--- src/rtl/qarma64_sched.sv ---
// qarma64_sched -- request scheduler in front of a QARMA-64 cipher core.
//
// Requests {tweak,data} are queued in a FIFO_DEPTH-entry FIFO. A small
// IDLE/LOAD/RUN FSM pops the FIFO head into registered core operands, pulses
// core_reset_n low for one cycle to start the core, waits for core_ready and
// captures core_out into a single-entry result slot (rsp_valid/rsp_data).
//
// Ports:
//   clk, reset                  clock, asynchronous active-high reset
//   req_valid/req_ready         request handshake
//   req_data, req_tweak         64-bit plaintext and tweak
//   key                         128-bit {w0,k0}, sampled on entry to LOAD
//   rsp_valid/rsp_ready         result handshake, rsp_data = ciphertext
//   core_reset_n                core start strobe (low = load)
//   core_in/core_tweak/core_key registered operands to the core
//   core_out, core_ready        core result and idle flag
//   busy                        FSM not IDLE or FIFO non-empty
//
// Option: define QARMA64_SCHED_TWEAK_CTR_EN to replace req_tweak by an
// internal 64-bit counter that advances once per accepted request.

module qarma64_sched #(
    parameter int unsigned FIFO_DEPTH = 4
) (
    input  logic         clk,
    input  logic         reset,
    input  logic         req_valid,
    output logic         req_ready,
    input  logic [63:0]  req_data,
    input  logic [63:0]  req_tweak,
    input  logic [127:0] key,
    output logic         rsp_valid,
    input  logic         rsp_ready,
    output logic [63:0]  rsp_data,
    output logic         core_reset_n,
    output logic [63:0]  core_in,
    output logic [63:0]  core_tweak,
    output logic [127:0] core_key,
    input  logic [63:0]  core_out,
    input  logic         core_ready,
    output logic         busy
);

    localparam int unsigned AW = (FIFO_DEPTH > 1) ? $clog2(FIFO_DEPTH) : 1;
    localparam logic [AW:0] FULL_CNT = (AW + 1)'(FIFO_DEPTH);

    localparam logic [1:0] S_IDLE = 2'd0;
    localparam logic [1:0] S_LOAD = 2'd1;
    localparam logic [1:0] S_RUN  = 2'd2;

    logic [1:0]    state_q, state_d;
    logic          first_q;          // first RUN cycle: core_ready still stale
    logic [127:0]  mem_q [FIFO_DEPTH];
    logic [AW-1:0] wr_ptr_q, rd_ptr_q;
    logic [AW:0]   count_q, count_d;
    logic          rsp_valid_q, rsp_valid_d;
    logic [63:0]   rsp_data_q;
    logic [63:0]   core_in_q, core_tweak_q;
    logic [127:0]  core_key_q;

    logic          empty, full, push, capture, load_go;
    logic [127:0]  head;
    logic [63:0]   fifo_tweak;

`ifdef QARMA64_SCHED_TWEAK_CTR_EN
    logic [63:0] tw_ctr_q;
    logic        unused_req_tweak;

    assign unused_req_tweak = ^req_tweak;
    assign fifo_tweak       = tw_ctr_q;

    always_ff @(posedge clk or posedge reset) begin
        if (reset) begin
            tw_ctr_q <= '0;
        end else if (push) begin
            tw_ctr_q <= tw_ctr_q + 64'd1;
        end
    end
`else
    assign fifo_tweak = req_tweak;
`endif

    assign empty     = (count_q == '0);
    assign full      = (count_q == FULL_CNT);
    assign req_ready = !full && !reset;
    assign push      = req_valid && req_ready;
    assign head      = mem_q[rd_ptr_q];

    // Capture only after the first RUN cycle, and only into a free slot.
    assign capture = (state_q == S_RUN) && !first_q && core_ready &&
                     (!rsp_valid_q || rsp_ready);

    // Pop the head and latch operands on every entry into LOAD.
    assign load_go = !empty && ((state_q == S_IDLE) || capture);

    always_comb begin
        state_d = state_q;
        case (state_q)
            S_IDLE:  if (!empty) state_d = S_LOAD;
            S_LOAD:  state_d = S_RUN;
            S_RUN:   if (capture) state_d = empty ? S_IDLE : S_LOAD;
            default: state_d = S_IDLE;
        endcase
    end

    always_comb begin
        count_d = count_q;
        case ({push, load_go})
            2'b10:   count_d = count_q + 1'b1;
            2'b01:   count_d = count_q - 1'b1;
            default: count_d = count_q;
        endcase
    end

    always_comb begin
        rsp_valid_d = rsp_valid_q;
        if (capture) begin
            rsp_valid_d = 1'b1;
        end else if (rsp_valid_q && rsp_ready) begin
            rsp_valid_d = 1'b0;
        end
    end

    always_ff @(posedge clk) begin
        if (push) begin
            mem_q[wr_ptr_q] <= {fifo_tweak, req_data};
        end
    end

    always_ff @(posedge clk or posedge reset) begin
        if (reset) begin
            state_q      <= S_IDLE;
            first_q      <= 1'b0;
            wr_ptr_q     <= '0;
            rd_ptr_q     <= '0;
            count_q      <= '0;
            rsp_valid_q  <= 1'b0;
            rsp_data_q   <= '0;
            core_in_q    <= '0;
            core_tweak_q <= '0;
            core_key_q   <= '0;
        end else begin
            state_q     <= state_d;
            first_q     <= (state_q == S_LOAD);
            count_q     <= count_d;
            rsp_valid_q <= rsp_valid_d;
            if (push) begin
                wr_ptr_q <= wr_ptr_q + 1'b1;
            end
            if (load_go) begin
                rd_ptr_q     <= rd_ptr_q + 1'b1;
                core_in_q    <= head[63:0];
                core_tweak_q <= head[127:64];
                core_key_q   <= key;
            end
            if (capture) begin
                rsp_data_q <= core_out;
            end
        end
    end

    assign rsp_valid    = rsp_valid_q;
    assign rsp_data     = rsp_data_q;
    assign core_in      = core_in_q;
    assign core_tweak   = core_tweak_q;
    assign core_key     = core_key_q;
    assign core_reset_n = (state_q != S_LOAD);
    assign busy         = (state_q != S_IDLE) || !empty;

endmodule

--- config.mk ---
export PLATFORM = ihp-sg13g2
export DESIGN_NAME = qarma64_sched
export DESIGN_NICKNAME = d
export VERILOG_FILES = /design/src/rtl/qarma64_sched.sv
export SDC_FILE = /design/constraint.sdc
export NUM_CORES = 1
export LEC_CHECK = 0
export ABC_CLOCK_PERIOD_IN_PS = 16100
export BUFFER_PORTS_ARGS = -buffer_cell sg13g2_buf_2
export CAP_MARGIN = 20
export CORE_MARGIN = 25
export CORE_UTILIZATION = 60
export DETAILED_ROUTE_END_ITERATION = 8
export GPL_TIMING_DRIVEN = 1
export PLACE_DENSITY = 0.9
export SYNTH_ARGS = -nofsm -noshare
export SYNTH_HDL_FRONTEND = slang
export SYNTH_SLANG_ARGS = --single-unit
export TNS_END_PERCENT = 50
--- constraint.sdc ---
create_clock -name clk -period 16.1 [get_ports clk]
set_input_delay 0.805 -clock clk [delete_from_list [all_inputs] [get_ports clk]]
set_output_delay 0.805 -clock clk [all_outputs]
set_load 0.03 [all_outputs]
--- ihp-sg13g2_excerpts/config.mk ---
# From ihp-sg13g2/config.mk (excerpt)
# A value set with ?= is a default, which the design's own settings replace.
export DONT_USE_CELLS += \
sg13g2_lgcp_1 \
sg13g2_sighold \
sg13g2_slgcp_1 \
sg13g2_dfrbp_2
export CORE_MARGIN ?= 17.5
export PLACE_DENSITY ?= 0.65
export MIN_ROUTING_LAYER    ?= Metal2
export MAX_ROUTING_LAYER    ?= Metal5
--- ihp-sg13g2_excerpts/tech.lef ---
# From ihp-sg13g2/lef/sg13g2_tech.lef (excerpt)
LAYER Metal1
  TYPE ROUTING ;
  DIRECTION HORIZONTAL ;
  PITCH 0.42 ;
  WIDTH 0.16 ;
END Metal1
LAYER Metal2
  TYPE ROUTING ;
  DIRECTION VERTICAL ;
  PITCH 0.48 ;
  WIDTH 0.20 ;
END Metal2
LAYER Metal3
  TYPE ROUTING ;
  DIRECTION HORIZONTAL ;
  PITCH 0.42 ;
  WIDTH 0.20 ;
END Metal3
LAYER Metal4
  TYPE ROUTING ;
  DIRECTION VERTICAL ;
  PITCH 0.48 ;
  WIDTH 0.20 ;
END Metal4
LAYER Metal5
  TYPE ROUTING ;
  DIRECTION HORIZONTAL ;
  PITCH 0.42 ;
  WIDTH 0.20 ;
END Metal5
# From ihp-sg13g2/lef/sg13g2_stdcell.lef (excerpt)
SITE CoreSite
  CLASS CORE ;
  SIZE 0.48 BY 3.78 ;
END CoreSite
--- ihp-sg13g2_excerpts/setRC.tcl ---
# From ihp-sg13g2/setRC.tcl (excerpt)
# Resistance in kohm and capacitance in pF, per um of wire. Final timing uses extracted values instead.
set_layer_rc -layer Metal2 -resistance 2.53519E-03 -capacitance 1.69121E-04
set_layer_rc -layer Metal3 -resistance 1.54329E-03 -capacitance 1.82832E-04
set_layer_rc -layer Metal4 -resistance 6.31424E-04 -capacitance 1.66454E-04
set_layer_rc -layer Metal5 -resistance 6.84051E-04 -capacitance 8.57431E-05
set_wire_rc -signal -resistance 2.07259E-03 -capacitance 1.73072E-04
set_wire_rc -clock -resistance 2.48603E-03 -capacitance 1.44812E-04
--- ihp-sg13g2_excerpts/cells.lib ---
/* Excerpt of the cell library that the flow read, with its values unchanged. It holds, for a
   selection of cell families, the type with the most total area after synthesis of run 1. Some
   cells of the worst setup path after synthesis of run 1 are included. Some of that path's arcs
   have their delay table, with only the index points near the path's slews and loads. Where several
   tables fit an arc's edges, the slowest sets its delay; tables that set no delay on this path are
   left out. Other cells, attributes and tables are omitted. */
/* ihp-sg13g2/lib/sg13g2_stdcell_typ_1p20V_25C.lib */
library (sg13g2_stdcell_typ_1p20V_25C) {
  delay_model : table_lookup;
  capacitive_load_unit (1,pf);
  leakage_power_unit : "1pW";
  time_unit : "1ns";
  voltage_unit : "1V";
  input_threshold_pct_fall : 50;
  input_threshold_pct_rise : 50;
  nom_temperature : 25;
  nom_voltage : 1.2;
  output_threshold_pct_fall : 50;
  output_threshold_pct_rise : 50;
  slew_lower_threshold_pct_fall : 20;
  slew_lower_threshold_pct_rise : 20;
  slew_upper_threshold_pct_fall : 80;
  slew_upper_threshold_pct_rise : 80;
  operating_conditions (sg13g2_stdcell_typ_1p20V_25C) {
    process : 1;
    temperature : 25;
    voltage : 1.2;
  }
  lu_table_template (TIMING_DELAY_7x7ds1) {
    variable_1 : input_net_transition;
    variable_2 : total_output_net_capacitance;
  }
  cell (sg13g2_a21oi_2) {
    area : 14.5152;
    pin (Y) {
      direction : "output";
      function : "!((A1*A2)+B1)";
      timing () {
        related_pin : "B1";
        timing_sense : negative_unate;
        timing_type : combinational;
        when : "(A1 * !A2)";
        cell_rise (TIMING_DELAY_7x7ds1) {
          index_1 ("0.0186, 0.0966");
          index_2 ("0.001, 0.0468");
          values ( \
            "0.0401992, 0.177198", \
            "0.0660543, 0.212434" \
          );
        }
      }
    }
    pin (A1) {
      direction : "input";
      capacitance : 0.00581304;
    }
    pin (A2) {
      direction : "input";
      capacitance : 0.00608028;
    }
    pin (B1) {
      direction : "input";
      capacitance : 0.00564011;
    }
  }
  cell (sg13g2_and2_1) {
    area : 9.072;
    pin (X) {
      direction : "output";
      function : "(A*B)";
      timing () {
        related_pin : "B";
        timing_sense : positive_unate;
        timing_type : combinational;
        cell_rise (TIMING_DELAY_7x7ds1) {
          index_1 ("0.0186, 0.0966, 0.174");
          index_2 ("0.001, 0.0234");
          values ( \
            "0.0708644, 0.139707", \
            "0.101782, 0.171414", \
            "0.12286, 0.19369" \
          );
        }
      }
    }
    pin (A) {
      direction : "input";
      capacitance : 0.00254256;
    }
    pin (B) {
      direction : "input";
      capacitance : 0.00253612;
    }
  }
  cell (sg13g2_buf_16) {
    area : 45.36;
    pin (X) {
      direction : "output";
      function : "A";
      timing () {
        related_pin : "A";
        timing_sense : positive_unate;
        timing_type : combinational;
        cell_rise (TIMING_DELAY_7x7ds1) {
          index_1 ("0.0186, 0.0966, 0.174");
          index_2 ("0.001, 0.3744");
          values ( \
            "0.0559696, 0.129942", \
            "0.09361, 0.168776", \
            "0.118026, 0.195208" \
          );
        }
      }
    }
    pin (A) {
      direction : "input";
      capacitance : 0.0170499;
    }
  }
  cell (sg13g2_buf_8) {
    area : 23.5872;
    cell_leakage_power : 692.69;
    pin (X) {
      direction : "output";
      function : "A";
    }
    pin (A) {
      direction : "input";
      capacitance : 0.00856578;
    }
  }
  cell (sg13g2_dfrbpq_1) {
    area : 48.9888;
    cell_leakage_power : 510.516;
    pin (Q) {
      direction : "output";
      function : "IQ";
    }
    pin (CLK) {
      direction : "input";
      capacitance : 0.00276968;
    }
    pin (D) {
      direction : "input";
      capacitance : 0.00141962;
    }
    pin (RESET_B) {
      direction : "input";
      capacitance : 0.00508666;
    }
    ff (IQ,IQN) {
      clear : "RESET_B'";
      clocked_on : "CLK";
      next_state : "D";
    }
  }
  cell (sg13g2_mux2_1) {
    area : 18.144;
    cell_leakage_power : 246.339;
    pin (X) {
      direction : "output";
      function : "(!S*A0)+(S*A1)";
      timing () {
        related_pin : "S";
        timing_sense : negative_unate;
        timing_type : combinational;
        when : "(A0 * !A1)";
        cell_fall (TIMING_DELAY_7x7ds1) {
          index_1 ("0.0186, 0.0966");
          index_2 ("0.001, 0.0234, 0.039");
          values ( \
            "0.138607, 0.204684, 0.240811", \
            "0.171992, 0.237997, 0.274246" \
          );
        }
      }
    }
    pin (A0) {
      direction : "input";
      capacitance : 0.00278055;
    }
    pin (A1) {
      direction : "input";
      capacitance : 0.00288461;
    }
    pin (S) {
      direction : "input";
      capacitance : 0.00505031;
    }
  }
  cell (sg13g2_nand2_1) {
    area : 7.2576;
    cell_leakage_power : 81.2456;
    pin (Y) {
      direction : "output";
      function : "!(A*B)";
    }
    pin (A) {
      direction : "input";
      capacitance : 0.00288593;
    }
    pin (B) {
      direction : "input";
      capacitance : 0.00297812;
    }
  }
}
The excerpt's cells in the synthesized netlist of run 1 --
Instances and area:
- dfrbpq_1 | count 843, total area 41297.6 µm²
- mux2_1 | count 833, total area 15114.0 µm²
- buf_8 | count 44, total area 1037.8 µm²
- buf_16 | count 20, total area 907.2 µm²
- nand2_1 | count 7, total area 50.8 µm²
- a21oi_2 | count 2, total area 29.0 µm²
- and2_1 | count 1, total area 9.1 µm²
- types not in the excerpt (23) | count 245, total area 6076.4 µm²
- total | count 1995, total area 64521.8 µm²

Slew, load and delay along the worst setup path after synthesis of run 1 --
OpenSTA, ideal clock, no wires.
Start of the path: path type input-to-reg, input arrival 0.8050 ns
Arcs:
- a21oi_2 | timing arc B1 to Y, edges fall to rise, slew at the input 0.0000 ns, output load 0.0419 pF, cell delay 0.1544 ns, arrival at the output 0.9594 ns
- and3_1 | timing arc C to X, edges rise to rise, slew at the input 0.1964 ns, output load 0.0081 pF, cell delay 0.1820 ns, arrival at the output 1.1414 ns
- and2_1 | timing arc B to X, edges rise to rise, slew at the input 0.0537 ns, output load 0.0087 pF, cell delay 0.1086 ns, arrival at the output 1.2499 ns
- buf_8 | timing arc A to X, edges rise to rise, slew at the input 0.0499 ns, output load 0.0521 pF, cell delay 0.0912 ns, arrival at the output 1.3411 ns
- buf_16 | timing arc A to X, edges rise to rise, slew at the input 0.0403 ns, output load 0.1301 pF, cell delay 0.0921 ns, arrival at the output 1.4332 ns
- buf_8 | timing arc A to X, edges rise to rise, slew at the input 0.0466 ns, output load 0.0510 pF, cell delay 0.0891 ns, arrival at the output 1.5223 ns
- mux2_1 | timing arc S to X, edges rise to fall, slew at the input 0.0396 ns, output load 0.0014 pF, cell delay 0.1489 ns, arrival at the output 1.6712 ns
End of the path: data arrival time 1.6712 ns, required time 15.9784 ns, path slack 14.3072 ns

==> flow_summary_export.csv, run 1 <==
group,metric,value,unit
status,status,"complete, but fails checks",
status,violations,"fanout limit",
grt,grt_overflow,0,
floorplanning,core,106000,um^2
floorplanning,taps,0,
grt,grt_usage,12.6,%
synthesis,yosysSeqAreaShare,64.0,%
synthesis,avgSynthCellArea,32.3,um^2
clock_network,h-tree-depth,4,
timing,slew_headroom,81.8,%
synthesis,synth.cell_area,64500,um^2
floorplanning,ios,649,
synthesis,ys_ff_latch,843,
grt,grt_max_degree,17,
timing,rsz0062_at_grt,"false",
cells_and_area,diodes,0,
clock_network,root_buffer,"buf_16",
synthesis,synthTopCellsByCount,"843 x dfrbpq_1, 833 x mux2_1, 128 x mux4_1",
clock_network,clk_latency,370,ps
synthesis,synth_top_flop_cell,"dfrbpq_1",
timing,fmax,0.310,GHz
cells_and_area,area_growth,22.4,%
placed_design,place.gp.congestion,0.690,
timing,tns,0,ps
cells_and_area,finalCoreUtilization,74.2,%
placed_design,dpl.hpwl,108,mm
synthesis,yosys-top-cells-area,"dfrbpq_1 64%, mux2_1 23%, mux4_1 7.6%",
placed_design,placed_area,73100,um^2
placed_design,portBuffers,648,
power,pwr-share-clk,19.6,%
floorplanning,rows,86,
clock_network,postCtsSetupBuffers,0,
synthesis,synthDistinctLibCells,30,
timing,worst_pin_slew,455,ps
critical_path,required,16340,ps
cells_and_area,layout-drive-gt1-share,23.2,%
critical_path,arrival,3470,ps
detailed_routing,ant_nets,0,
floorplanning,start_util,60.6,%
detailed_routing,first_iter_violations,1230,
grt,grt_pass1_wl,203,mm
timing,drv_fanout,1,
placed_design,place_inst,3247,
power,power_density,115,nW/um^2
detailed_routing,dr.pass1.iters,4,
critical_path,startpoint,"core_ready",
timing,hold_viol_final,0,
floorplanning,dieWidth,378,um
timing,fin_skew,24.1,ps
detailed_routing,viasPerCell,6.35,
cells_and_area,instances_no_fill,3377,
grt,grt_pass1_vias,23100,
grt,antenna_found_initial,2,
floorplanning,dieArea,143000,um^2
timing,min_period,3230,ps
critical_path,start_kind,"input port",
clock_network,postCtsHoldBufs,0,
hold_path,hold_path_class,"reg -> reg",
power,swShare,24.7,%
clock_network,tritoncts,"built",
timing,slew_viol_final,0,
critical_path,setup.worst_path.end_class,"register",
clock_network,clockBufferDepth,3,
cells_and_area,fin_nets,3697,
critical_path,criticalPathCategory,"in -> reg",
detailed_routing,drc,0,
clock_network,cts_resized,0,
detailed_routing,num_vias,21400,
clock_network,cts_sinks,843,
timing,period_share,20.1,%
power,seqPwrFrac,52.0,%
power,p_leak,2470,nW
synthesis,syn_inst,1995,
synthesis,synthMostInstantiatedCell,"dfrbpq_1",
detailed_routing,wirelength,142,mm
synthesis,yosysTopAreaCellShare,64.0,%
cells_and_area,fill_cells,3600,
detailed_routing,wl_per_cell,42.1,um
synthesis,synth_top_area_cell,"dfrbpq_1",
job,drv_cap,0,
clock_network,numCtsBuffers,123,
cells_and_area,finish.instance_area,79000,um^2
power,internal-power,6.81,mW
critical_path,worstPathMaxFanout,8,
critical_path,r2r_start,"rsp_valid",
power,power.switching,2.24,mW
clock_network,clk_pin_slew,20,ps
hold_path,min-delay-start,"core_tweak[32]",
power,p_comb_share,28.4,%
synthesis,synth_warnings,1,
floorplanning,die_h,378,um
timing,setup_viol,0,
power,vdd_ir_drop_max,1820,uV
## path summary, 6_finish.rpt
| kind | endpoint | slack [ps] | depth (start not counted) |
|---|---|---|---|
| setup / recovery | core_in[56] | 12870 | 12 |
| hold / removal | core_tweak[32] | 310 | 1 |
| setup reg to reg | core_in[56] | 13240 | 11 |
| hold reg to reg | core_tweak[32] | 310 | 1 |
| max in group asynchronous | rsp_data[52] | 13410 | 10 |
| min in group asynchronous | count_q[2] | 830 | 2 |
## critical path: stages
cell	delay [ps]
buf_2	50
nor2b_2	120
a21oi_2	110
nor3_1	360
buf_1	270
buf_1	280
buf_1	280
buf_1	220
buf_1	260
buf_1	240
buf_1	260
mux2_1	220
## stage by stage
step,hold slack [ps],worst slack [ps],power [mW]
after detailed placement,308,12600,7.21
final,313,12870,9.05
after global placement,303,12700,7.10
after global routing,321,12760,9.32
after CTS,313,12910,9.05
after floorplan,286,9510,6.49
## sequential cells by signal, summed over array words and instances (netlist names)
signal	cells
core_tweak	64
count_q	3
state_q	2
rd_ptr_q	2
mem_q	512
core_key	128
first_q	1
core_in	64
rsp_valid	1
wr_ptr_q	2
rsp_data	64
## final cells by class
cell class	count	area, um^2	area share [%]
sequential	843	41300	52.3
multi-input combinational	1009	20500	25.9
clock buffer	130	5900	7.47
inverter	8	45.4	0.0575
timing repair buffer	875	7530	9.53
tie	512	3720	4.71
## metal layers
layer	GRT usage [%]	part of all wire (%)	wire length, um	vias to the layer above
Metal1	-	-	-	10400
Metal2	31.4	53	75600	10500
Metal3	19.6	44	62600	446
Metal4	0.482	2.7	3800	10
Metal5	0.00952	0.039	56	-
## kinds of logic (layout without fill, tap and decap cells)
group	count (synthesis)	after routing	share of synthesized area, %
multiplexers	961	961	31.0
flip-flops	843	843	64.0
buffers and inverters	142	1013	4.26
AND/OR/NAND/NOR	32	32	0.461
AO/OA/AOI/OAI	13	13	0.214
XOR/XNOR	3	3	0.0675
other	1	512	0.0112
## power groups by stage
| stage | logic, mW | clock network, mW | registers (mW) |
|---|---|---|---|
| after floorplan | 1.55 | 0 | 4.94 |
| final | 2.57 | 1.78 | 4.71 |
| after global placement | 2.46 | 0 | 4.64 |
| after detailed placement | 2.51 | 0 | 4.70 |
| after CTS | 2.57 | 1.78 | 4.70 |
| after global routing | 2.70 | 1.85 | 4.77 |
## layout by cell type (no fill, tap or decap), drive strengths merged, types with 3 or more instances in the layout
cell and n:
a21oi 6, buf 1005, dfrbpq 843, inv 8, mux2 833, mux4 128
nand2 7, nand2b 3, nand3 5, nor2 3, nor3 4, o21ai 4
tiehi 512
No activity file was read; power rests on OpenSTA's default activity.
==> run 2: changes to the inputs <==
ABC_CLOCK_PERIOD_IN_PS = 2700   (was 16100)
CORE_UTILIZATION = 50   (was 60)
PLACE_DENSITY = 0.81   (was 0.9)
clock period = 2.7 ns   (was 16.1 ns; I/O delays follow)
==> run 2 against run 1 <==
Net effect: the flow still finishes with violations (fanout limit); first-iteration DRC count up 15%; sequential power rose to 6.0 times the previous value; critical endpoint is now core_key[46]; wire length up 7.6%; cell count up 11%; clock-buffer cell count unchanged.
==> flow_summary_export.csv, run 2 (synthesis results as in run 1) <==
group,metric,value,unit
status,status,"complete, but fails checks",
status,violations,"fanout limit",
clock_network,postCtsHoldBufs,322,
clock_network,root_buffer,"buf_16",
cells_and_area,area_growth,31.3,%
floorplanning,dieWidth,409,um
critical_path,startpoint,"rsp_ready",
cells_and_area,largest_reg_flops,512,
floorplanning,core,127000,um^2
placed_design,placed_area,73600,um^2
timing,fmax,0.512,GHz
detailed_routing,viasPerCell,6.07,
detailed_routing,drc,0,
critical_path,required,2910,ps
timing,layout_setup_ws,747,ps
floorplanning,dieArea,167000,um^2
cells_and_area,largest_register,"mem_q",
cells_and_area,fin_nets,4056,
critical_path,crit_buf_inv,5,
clock_network,clk_latency,370,ps
grt,grt_max_degree,17,
placed_design,dpl.hpwl,105,mm
timing,rsz0062_at_grt,"false",
power,vdd_ir_drop_max,6900,uV
timing,tns,0,ps
timing,slew_headroom,82.7,%
detailed_routing,wl_metal4,6.09,mm
timing,period_share,72.3,%
placed_design,pre_cts_ws,836,ps
power,seqPwrFrac,51.4,%
cells_and_area,diodes,0,
critical_path,setup.worst_path.end_class,"register",
cells_and_area,finalCoreUtilization,66.5,%
timing,slew_viol_final,0,
grt,grt_pass1_vias,24700,
hold_path,hold_path_class,"in -> reg",
detailed_routing,dr_wl_metal3,68.5,mm
timing,min_period,1950,ps
floorplanning,rows,94,
power,pwr-share-clk,19.6,%
timing,worst_pin_slew,433,ps
critical_path,max_stage_delay,380,ps
grt,grt_pass1_wl,216,mm
cells_and_area,layout_commonest_cell,"dfrbpq_1",
critical_path,arrival,2170,ps
critical_path,criticalPathCategory,"in -> reg",
critical_path,crit_chain,"dlygate4sd3_1 -> buf_2 -> nand2b_1 -> a21oi_2 -> nor3_1 -> buf_2 -> buf_1 -> buf_1 -> mux2_1",
timing,fin_skew,36.2,ps
timing,whs,86.5,ps
cells_and_area,layout-drive-gt1-share,22.5,%
detailed_routing,wl_per_cell,40.9,um
cells_and_area,instances_no_fill,3736,
clock_network,clk_pin_slew,30,ps
power,power_density,644,nW/um^2
critical_path,start_kind,"input port",
timing,setup_viol,0,
grt,grt_usage,11.5,%
placed_design,place_inst,3284,
critical_path,r2r_start,"rsp_valid",
power,internal-power,41.0,mW
cells_and_area,final_cell_mix,"843 x dfrbpq_1, 833 x mux2_1, 690 x buf_2",
power,swShare,24.9,%
detailed_routing,ant_nets,0,
clock_network,numCtsBuffers,123,
cells_and_area,finish.instance_area,84700,um^2
placed_design,place.gp.congestion,0.695,
floorplanning,die_h,409,um
detailed_routing,dr.pass1.iters,6,
placed_design,portBuffers,648,
floorplanning,taps,0,
detailed_routing,wirelength,153,mm
clock_network,h-tree-depth,4,
clock_network,cts_resized,0,
power,p_comb_share,28.9,%
critical_path,cp_top_family,"buffers and inverters",
critical_path,worstPathMaxFanout,8,
clock_network,cts_sinks,843,
detailed_routing,drt-metal2-wl,78.0,mm
clock_network,clockBufferDepth,3,
power,p_leak,3540,nW
job,drv_cap,0,
critical_path,cp_slowest_cell,"dlygate4sd3_1",
power,finalPower,54.6,mW
clock_network,postCtsSetupBuffers,0,
timing,drv_fanout,1,
floorplanning,start_util,50.6,%
clock_network,tritoncts,"built",
hold_path,min-delay-start,"core_ready",
detailed_routing,first_iter_violations,1419,
power,power.switching,13.6,mW
grt,grt_overflow,0,
grt,antenna_found_initial,2,
detailed_routing,num_vias,22700,
timing,hold_viol_final,0,
floorplanning,ios,649,
-- run 2: cell count changes in the layout (fill, tap and decap cells not counted), sizes merged --
cell	delta
dlygate4sd3	+322
buf	+37
-- run 2: worst min-delay path, cell delays in order --
cell	delay [ps]
buf_2	60
nor2b_2	100
nand3_1	60
nand2_1	50
-- run 2: path summary, 6_finish.rpt --
check	endpoint	slack, ps	cells after the start
max	core_key[46]	750	9
min	rsp_valid	90	4
max reg2reg	core_key[46]	810	7
min reg2reg	wr_ptr_q[1]	310	1
max in group asynchronous	core_key[34]	1600	6
min in group asynchronous	core_key[77]	200	3
-- run 2: layer usage --
metal	GRT usage, %	part of all wire (%)
Metal2	27.4	51
Metal3	18.4	45
Metal4	1.01	4.0
Metal5	0.0143	0.17
-- run 2: area by class of cell --
cell class	instances	area (um^2)
Multi-Input combinational cell	1009	20500
Sequential cell	843	41300
Fill cell	4967	42700
Timing Repair Buffer	1234	13300
Tie cell	512	3720
Clock buffer	130	5900
Inverter	8	50.8
-- run 2: power by group through the flow --
stage / sequential, mW / clock [mW] / combinational (mW)
5_1_grt: 28.5 / 11.2 / 16.6
2_1_floorplan: 29.3 / 0 / 9.25
3_3_place_gp: 27.8 / 0 / 14.8
4_1_cts: 27.9 / 10.7 / 15.5
6_report: 28.1 / 10.7 / 15.8
3_5_place_dp: 28.0 / 0 / 15.0
